### src/rtl/branch_predictor.sv
// branch_predictor: 4-entry 2-bit saturating-counter branch predictor with MEM-stage resolution
// Optional feature: define BP_STATS_EN to add the STATlookups/STATmiss statistics counters.
// Ports:
//   CLK, nRST                      clock, asynchronous active-low reset
//   IFpc, IFen                     fetch PC, fetch-advance strobe (statistics only)
//   PRbpc, PRtag, PRvalid          target-buffer entry selected by IFpcindex
//   IFpcindex, IFnpc, IFtaken      buffer index, predicted next PC, predict-taken flag
//   MMbranch, MMtaken, MMpc,
//   MMtarget, MMprednpc            resolved branch in MEM and the prediction carried with it
//   MMmispredict, MMfixpc          flush request and corrected fetch PC
//   STATlookups, STATmiss          saturating hit-lookup and mispredict counts (BP_STATS_EN)
module branch_predictor (
   input  logic        CLK,
   input  logic        nRST,
   input  logic [31:0] IFpc,
   input  logic        IFen,
   input  logic [31:0] PRbpc,
   input  logic [27:0] PRtag,
   input  logic        PRvalid,
   output logic [1:0]  IFpcindex,
   output logic [31:0] IFnpc,
   output logic        IFtaken,
   input  logic        MMbranch,
   input  logic        MMtaken,
   input  logic [31:0] MMpc,
   input  logic [31:0] MMtarget,
   input  logic [31:0] MMprednpc,
   output logic        MMmispredict,
   output logic [31:0] MMfixpc
`ifdef BP_STATS_EN
   ,
   output logic [15:0] STATlookups,
   output logic [15:0] STATmiss
`endif
);
   logic [1:0] cnt [4];
   logic       hit;
   logic [1:0] cur;
   assign IFpcindex    = IFpc[3:2];
   assign hit          = PRvalid && (PRtag == IFpc[31:4]);
   assign IFtaken      = hit && cnt[IFpc[3:2]][1];
   assign IFnpc        = IFtaken ? PRbpc : IFpc + 32'd4;
   assign MMfixpc      = MMtaken ? MMtarget : MMpc + 32'd4;
   assign MMmispredict = MMbranch && (MMprednpc != MMfixpc);
   assign cur          = cnt[MMpc[3:2]];
   // IF reads the pre-edge counter, so a same-cycle update at the same index shows up next cycle
   always_ff @(posedge CLK or negedge nRST)
      if (!nRST)
         for (int i = 0; i < 4; i++) cnt[i] <= 2'b01;
      else if (MMbranch)
         cnt[MMpc[3:2]] <= MMtaken ? (cur == 2'b11 ? cur : cur + 2'b01)
                                   : (cur == 2'b00 ? cur : cur - 2'b01);
`ifdef BP_STATS_EN
   always_ff @(posedge CLK or negedge nRST)
      if (!nRST) begin
         STATlookups <= 16'd0;
         STATmiss    <= 16'd0;
      end else begin
         STATlookups <= STATlookups + {15'd0, IFen && hit && STATlookups != 16'hFFFF};
         STATmiss    <= STATmiss + {15'd0, MMmispredict && STATmiss != 16'hFFFF};
      end
`else
   logic unused_ifen;
   assign unused_ifen = IFen;
`endif
endmodule
### config.mk
export PLATFORM = asap7
export DESIGN_NAME = branch_predictor
export DESIGN_NICKNAME = d
export VERILOG_FILES = /design/src/rtl/branch_predictor.sv
export SDC_FILE = /design/constraint.sdc
export NUM_CORES = 1
export LEC_CHECK = 0
export BUFFER_PORTS_ARGS = -buffer_cell BUFx2_ASAP7_75t_R
export CAP_MARGIN = 40
export CORE_MARGIN = 0.5
export CORE_UTILIZATION = 53
export CORNER = BC
export CTS_BUF_LIST = BUFx4_ASAP7_75t_R BUFx8_ASAP7_75t_R BUFx16f_ASAP7_75t_R
export CTS_CLUSTER_DIAMETER = 10
export DETAILED_ROUTE_END_ITERATION = 10
export PLACE_DENSITY_LB_ADDON = 0.15
export SYNTH_ARGS = -nofsm -noshare
export SYNTH_HDL_FRONTEND = slang
export SYNTH_SLANG_ARGS = --single-unit
### constraint.sdc
# times in ps, capacitances in fF
create_clock -name CLK -period 810 [get_ports CLK]
set_clock_uncertainty 5 [all_clocks]
set_input_delay 121.5 -clock CLK [delete_from_list [all_inputs] [get_ports CLK]]
set_output_delay 121.5 -clock CLK [all_outputs]
set_load 5 [all_outputs]
[Word level (Yosys, flattened, before mapping)]
Cells that the tools add are included.
Storage, ports and cells
  bits in registers: 8
  latch bits: 0
  bits in writable memories: 0
  memory bits (read-only): 0
  input bits: 194
  output and inout port bits: 68
  logic and storage cells: 35
  memories: 0
Cells by class
  add/subtract/negate cells: 4
  multipliers: 0
  divide/modulo/power cells: 0
  magnitude comparators: 3
  equality and inequality tests: 3
  shifts and indexed selects: 0
  mux-type cells: 14
  bitwise gates (word level): 2
  reduce and logical (&&, ||, !) cells: 5
Operators by type and width (number)
  adder 32 x 3 -> 32 bit (second input constant): 2
  two-way mux 32 bit: 2
  != test 32 bit: 1
  == test 28 bit: 1
  two-way mux 2 bit: 8
  binary-select mux 2 bit (select 2 bit): 2
  bitwise mux 8 bit: 1
  greater-or-equal comparator 3 bit (second input constant): 2
  NOT 2 -> 3 bit: 2
  demux 2 bit (select 2 bit): 1
  logical AND 1 bit: 4
  less-than comparator 3 x 1 -> 1 bit (second input constant): 1
  adder 2 x 1 -> 2 bit (second input constant): 1
  == test 2 bit (second input constant): 1
  logical NOT 2 bit: 1
  subtractor 2 x 1 -> 2 bit (second input constant): 1

[Longest topological paths before layout]
Gate-level depths: netlist (run 1).
  word-level depth: 8
  depth in mapped cells: 10
  gate-level depth less buffers: 8

[Least setup slack after synthesis (run 1)]
OpenSTA, ideal clock, no wires.
  path kind: input-to-output
  start: input port MMpc[12]
  end: output port MMmispredict
  arrival: 363.6 ps
  data required time: 683.5 ps
  setup slack: 319.9 ps
  stages on the path: 9
  path buffers: 1
  cells stage by stage: BUFx2 -> AND4x1 -> AND5x2 -> AND3x1 -> OA31x2 -> XOR2x2 -> OR5x1 -> OR5x1 -> OA31x2
On the way
  word-level cells in the longest chain between the ends: 4
Ends and longest elaborated chain
  from (decl): RTL line 25  | input logic [31:0] MMpc,
  adder 32 x 3 -> 32 bit: RTL line 43  | assign MMfixpc = MMtaken ? MMtarget : MMpc + 32'd4;
  two-way mux 32 bit: RTL line 43
  net MMfixpc[30]: RTL line 29  | output logic [31:0] MMfixpc
  != test 32 bit: RTL line 44  | assign MMmispredict = MMbranch && (MMprednpc != MMfixpc);
  logical AND 1 bit: RTL line 44
  to (decl): RTL line 28  | output logic MMmispredict,
The timed path passes the listed nets, and every way through them passes these cells.

[Worst setup path after layout (run 1)]
  start: input port MMpc[3]
  end: output port MMmispredict
On the way
  word-level cells in the longest chain between the ends: 4
Ends and longest elaborated chain (RTL line)
  adder 32 x 3 -> 32 bit: 43
  two-way mux 32 bit: 43
  != test 32 bit: 44
  logical AND 1 bit: 44
No other way between the ends.

==> results by group, run 1 <==
Outcome
  – Status: complete, no violations

Floorplan
  – Area of the core: 122.5 sq um
  – Die area: around 150 sq um
  – Die Height: roughly 12 microns
  – I/O pins: ~260
  – Initial core utilization: a little over half
  – Core Rows: 41
  – Die extent in x: approximately 12 microns

Detailed routing
  – Pre-antenna DRT Iters: 4
  – # DRC: 0
  – WL/cell: approximately 2 microns
  – Routed wire length: approximately 1.8 mm
  – Via density per instance: about 7.2
  – WL M4: between 150 and 200 microns
  – Vias: 6700
  – DR iter-0 viols: around 170
  – Antenna viol nets, final: 0
  – M2 Routed Length: 628 microns
  – M3 wire len: 865 microns

Logic synthesis
  – Async set or reset register ratio after synthesis: 100.0%
  – Syn avg cell area: approximately 0.11 sq um
  – Yosys reg bits: 8
  – Count leader, synth: INVx1
  – Synth Instances: between 600 and 700
  – Yosys cell types: 40
  – Synth area leader: XNOR2x2
  – Post-Synthesis Cell Area: 65.80 sq um
  – Yosys warns: 1
  – Seq/Total Area, Yosys: under 10%
  – Synth top area share: roughly an eighth
  – Post-synth top cells: INVx1, AO21x1, XNOR2x2
  – Synth area leaders: XNOR2x2, XOR2x2, AO21x1
  – Main synth FF type: DFFASRHQNx1

STA
  – Slew headroom: approximately 71%
  – Max-slew violations: 0
  – Setup_tns: 0 ps
  – Hold WS: about 44 ps
  – Max Clk Rate: 1903 MHz
  – Final Cycle Share: 64.88%
  – Endpoints failing setup: 0
  – Fin crit period: approximately 530 ps
  – Final Hold Vio Count: 0
  – Setup WS post-layout: 284.5 ps
  – RSZ-0062 raised after global routing: false
  – Worst Tran Pin Value: 92.14 ps

Placed design
  – Post-DP HPWL: about 1.6 mm
  – Post-Place Setup Slack: about 280 ps
  – Placed inst area: roughly 85 sq um
  – GPL Wtd Cong: about 0.6
  – IO Port Bufs: 260
  – Placed Cells: 923

Setup path
  – Crit Path Max Fanout: 16
  – Crit path DAT: 399 ps
  – Crit. End Element: output pin
  – Crit Path Class: input pin to output pin
  – Crit path required time: between 600 and 700 ps
  – FF-to-FF path depth: 5
  – Worst setup SP type: input pin

Clock network
  – Post_cts resized: 0
  – Hold Buf Count CTS: 0
  – Post-CTS setup buffers: 0
  – Worst-Skew Late Latency: between 30 and 40 ps
  – H-Tree Depth: 1
  – Num CTS Buffers: 3
  – CTS Sinks: 8
  – Clk Tree Root Cell: BUFx4
  – CTS tree: built
  – CTS max path bufs: 2
  – Worst-path clk slew: ~9 ps

Power and ir drop
  – PwrDens: 2127 nW/um^2
  – Leakage: 55.52 nW
  – Worst vdd ir: approximately 2600 uV

Final layout
  – Largest registers: cnt: 8 flops
  – Synth-to-layout area growth: 30.73%
  – Antenna cell count: 0
  – Most flops, register: cnt
  – Max FFs per register: 8
  – Non-Filler Instances: roughly 900
  – Fin area: roughly 86 sq um
  – Fin nets: roughly 1000
  – # fillers: 720
  – Share of layout cells above drive strength 1: a little over half

Global routing
  – Pin count of the biggest net entering global routing: 56
  – First-pass GRT wire length: 2.830 mm
  – Vias in the first global route: between 6000 and 7000
  – GRT overflow: 0
  – Global Route Usage Sum: between 10% and 20%

Run
  – Max cap viols: 0

Min path
  – Worst Hold Depth: 2
  – Hold Path Class: register to register
## cell families after synthesis
group	after synthesis	synth area share, %
and+or+nand+nor	240	36.45
AOI/OAI and AO/OA	153	25.88
buffers and inverters	103	8.642
xor gates and xnor gates	98	23.95
DFF	8	4.609
adders and majority gates	2	0.3988
other	1	0.06647
## area by class of cell
type | instances | area, sq um | area share, %
Timing Repair Buffer | 264 | 19.89 | 23.12
Multi-Input combinational cell | 493 | 57.04 | 66.31
Inverter | 69 | 3.018 | 3.508
Tap cell | 82 | 2.391 | 2.780
Clock buffer | 3 | 0.3062 | 0.3559
Tie cell | 8 | 0.3499 | 0.4068
Sequential cell | 8 | 3.033 | 3.525
## routing by layer
layer	share of wire, %	track usage (%)
M5	7.1	5.246
M3	48	28.77
M2	35	32.18
M4	10	2.853
M6	0	0
M7	0	0
## worst paths after layout
check	from	slack (ps)	end
max reg2reg	cnt[3]$_DFFE_PN0P_	647	cnt[4]$_DFFE_PN1P_
min in group asynchronous	nRST	80	cnt[5]$_DFFE_PN0P_
max	MMpc[3]	285	MMmispredict
min	cnt[7]$_DFFE_PN0P_	44	cnt[7]$_DFFE_PN0P_
min reg2reg	cnt[7]$_DFFE_PN0P_	44	cnt[7]$_DFFE_PN0P_
max in group asynchronous	nRST	699	cnt[4]$_DFFE_PN1P_
## layout by cell type (no fill, tap or decap), drive strengths merged
master	instances
BUF	267
INV	69
AO21	66
XNOR2	52
XOR2	46
AND2	44
NOR2	43
AND3	31
AND4	30
NAND2	25
OA21	21
OR4	18
AND5	15
AO22	12
OR3	12
OR2	10
AO221	10
OAI21	9
OAI22	9
OR5	9
DFFASRHQN	8
TIEHI	8
AOI21	7
AO32	5
OA211	5
OA31	4
AOI211	2
AO222	2
MAJ	2
NOR3	2
OA22	1
NAND3	1
## stage by stage
| step | utilization (%) | power [mW] |
|---|---|---|
| global route | 70.20 | 0.1889 |
| detailed placement | 69.68 | 0.1688 |
| global placement | 69.26 | 0.1670 |
| floorplan | - | 0.1233 |
| finish | 70.20 | 0.1829 |
| CTS | 69.93 | 0.1827 |
## power by group
part | internal, mW | switching [mW]
Clock | 0.00880 | 0.00470
Combinational | 0.0772 | 0.0698
Sequential | 0.0189 | 0.00348
## critical path, cell delays in order
cell	delay, ps
BUFx2	27
AND4x1	49
AND4x1	33
AND3x1	21
OA31x2	21
XOR2x2	21
OR5x1	32
OR5x1	30
OA31x2	18
BUFx2	19
Note: power is estimated with default switching activity, not from simulation.
==> inputs of run 2 (changes only) <==
Settings changed: CORE_UTILIZATION 53 to 49.
Clock period 810 ps to 485 ps, I/O delays scaled along.
==> run 2 against run 1 <==
Compared with the run above: final area is 0.34% lower; sequential cell count stayed put; sequential share of layout area hardly changed; critical endpoint unchanged; largest cell class unchanged.
==> results by group, run 2 (synthesized netlist as in run 1, its figures left out) <==
Outcome
  – Status: complete, no violations

Final layout
  – Max FFs per register: 8 (unchanged)
  – Most flops, register: cnt
  – Multi-input gate area: 57.04 sq um (unchanged)
  – Register area: 3.033 sq um (unchanged)
  – Largest registers: cnt: 8 flops
  – Antenna cell count: 0 (unchanged)
  – # fillers: 760 (+5.6%)
  – Share of layout cells above drive strength 1: 54.66% (+0.11 points)
  – Commonest non-fill, non-tap cell in the layout: BUFx2
  – Fin nets: 1043 (+0.19%)
  – Synth-to-layout area growth: 30.29%
  – Most frequent cells in the layout: BUFx2, INVx1, AO21x1
  – Non-Filler Instances: 931 (+0.43%)

Floorplan
  – Area of the core: 130.4 sq um (+6.4%)
  – Die Height: 12.59 microns (+3.7%)
  – Initial core utilization: 50.45% (-3.2 points)
  – Die area: 158.5 sq um (+7.5%)
  – I/O pins: 262 (unchanged)
  – Die extent in x: 12.59 microns (+3.7%)
  – Core Rows: 42 (+2.4%)

Placed design
  – Placed Cells: 928 (+0.54%)
  – Post-DP HPWL: 1.625 mm (+4.1%)
  – GPL Wtd Cong: 0.6104 (+4.0%)
  – IO Port Bufs: 260 (unchanged)

Setup path
  – Max stage delay on crit path: 52 ps (+3 ps)
  – Worst Setup SP: MMpc[3]
  – Crit. End Element: output pin
  – R2r startpoint: cnt[3]$_DFFE_PN0P_
  – Worst setup SP type: input pin
  – CP top delay family: simple AND/OR/NAND/NOR gates
  – Crit path cell chain: BUFx2 > AND4x1 > AND2x2 > XOR2x2 > OA21x2 > AO221x1 > OR5x1 > OR5x1 > OA31x2 > BUFx2
  – Crit Path Class: input pin to output pin
  – Crit path DAT: 350 ps (-49 ps)
  – Crit Path Max Fanout: 16 (unchanged)
  – WP buf/inv: 2 (unchanged)
  – Slowest-stage cell, CP: AND4x1
  – Crit path required time: 407 ps (-276 ps)

Clock network
  – Post-CTS setup buffers: 0 (unchanged)
  – Worst-path clk slew: 9 ps (about the same)
  – Num CTS Buffers: 3 (unchanged)
  – Clk Tree Root Cell: BUFx4
  – CTS Sinks: 8 (unchanged)
  – H-Tree Depth: 1 (unchanged)
  – Worst-Skew Late Latency: 34 ps (about the same)
  – Post_cts resized: 0 (unchanged)
  – CTS max path bufs: 2 (unchanged)
  – CTS tree: built
  – Hold Buf Count CTS: 0 (unchanged)

Run
  – Max cap viols: 0 (unchanged)

STA
  – Final Cycle Share: between 80% and 90%
  – Max-slew violations: 0 (unchanged)
  – RSZ-0062 raised after global routing: false
  – Max Clk Rate: around 2300 MHz
  – Slew headroom: 79.77% (+8.6 points)
  – Final Hold Vio Count: 0 (unchanged)
  – Setup_tns: 0 ps (unchanged)
  – Endpoints failing setup: 0 (unchanged)
  – Fin crit period: 427.5 ps
  – Worst Tran Pin Value: 64.74 ps (-27.40 ps)

Global routing
  – First-pass GRT wire length: 3.001 mm (+6.0%)
  – M2 Use GR: 33.33% (+1.1 points)
  – M3 Usage GRT: 27.44% (-1.3 points)
  – Pin count of the biggest net entering global routing: 32 (-43%)
  – Global Route Usage Sum: 14.05% (-0.13 points)
  – GRT overflow: 0 (unchanged)
  – M4 usage: 3.975% (+1.1 points)
  – Vias in the first global route: 6672 (+4.4%)
  – Grt peak-use layer: M2

Power and ir drop
  – Sequential power share: 12.2% (about the same)
  – Power Total: 305.4 uW (+67%)
  – Sw Share: 42.93% (+0.31 points)
  – Comb pwr share: 80.4% (about the same)
  – Int Pwr: 174.2 uW (+66%)
  – Clk pwr share: 7.4% (about the same)
  – Switch Pwr: 131.1 uW (+68%)
  – PwrDens: 3562 nW/um^2 (+67%)
  – Leakage: 55.01 nW (-0.92%)
  – Worst vdd ir: 1537 uV (-41%)

Min path
  – Hold Path Class: input pin to async pin

Detailed routing
  – WL/cell: 2.045 microns (+4.8%)
  – Antenna viol nets, final: 0 (unchanged)
  – Vias: 6827 (+1.9%)
  – Routed wire length: 1.904 mm (+5.3%)
  – Via density per instance: 7.333 (+1.5%)
  – # DRC: 0 (unchanged)
  – DR iter-0 viols: 149 (-10%)
  – Pre-antenna DRT Iters: 4 (unchanged)
## run 2: changes by cell type in the layout (fill, tap and decap cells not counted)
cell     change
BUFx3        +4
BUFx16f      -2
BUFx6f       +1
BUFx10       -1
## run 2: worst reg2reg max path, stage by stage (launching register included)
cell and delay, ps:
DFFASRHQNx1 51, NAND2x1 15, OA211x2 21, AO21x1 17
MAJx2 26, OA21x2 18
## run 2: layout make-up
class                           instances  area share [%]
Clock buffer                            3          0.3571
Inverter                               69           3.520
Multi-Input combinational cell        493           66.53
Sequential cell                         8           3.537
Tap cell                               84           2.857
Tie cell                                8          0.4082
Timing Repair Buffer                  266           22.79
## run 2: worst paths after layout
path	slack, ps	endpoint	cells past startpoint
max	58	MMmispredict	10
min	33	cnt[7]$_DFFE_PN0P_	1
max reg2reg	320	cnt[4]$_DFFE_PN1P_	5
min reg2reg	44	cnt[4]$_DFFE_PN1P_	2
max in group asynchronous	420	cnt[0]$_DFFE_PN1P_	1
min in group CLK	44	cnt[4]$_DFFE_PN1P_	2
## run 2: per-stage QoR
stage	hold WS, ps	area (sq um)	util [%]	worst slack (ps)
3_3_place_gp	43.03	85.42	65.49	61.86
5_1_grt	33.01	85.73	65.73	51.16
2_1_floorplan	41.43	66.11	-	92.36
6_report	32.75	85.73	65.73	57.51
3_5_place_dp	43.73	85.42	65.49	61.09
4_1_cts	33.13	85.73	65.73	60.98
## run 2: power groups by stage
stage | Sequential, mW | Combinational (mW) | Clock, mW
floorplan | 0.0369 | 0.169 | 0
global placement | 0.0375 | 0.242 | 0
detailed placement | 0.0376 | 0.244 | 0
CTS | 0.0372 | 0.245 | 0.0225
global route | 0.0376 | 0.254 | 0.0237
finish | 0.0372 | 0.246 | 0.0225
## run 2: routing by layer
metal / share of wire, % / wire length, microns
M3: 46 / 867
M6: 0 / 0
M5: 4.5 / 85
M7: 0 / 0
M4: 13 / 245
M2: 37 / 706
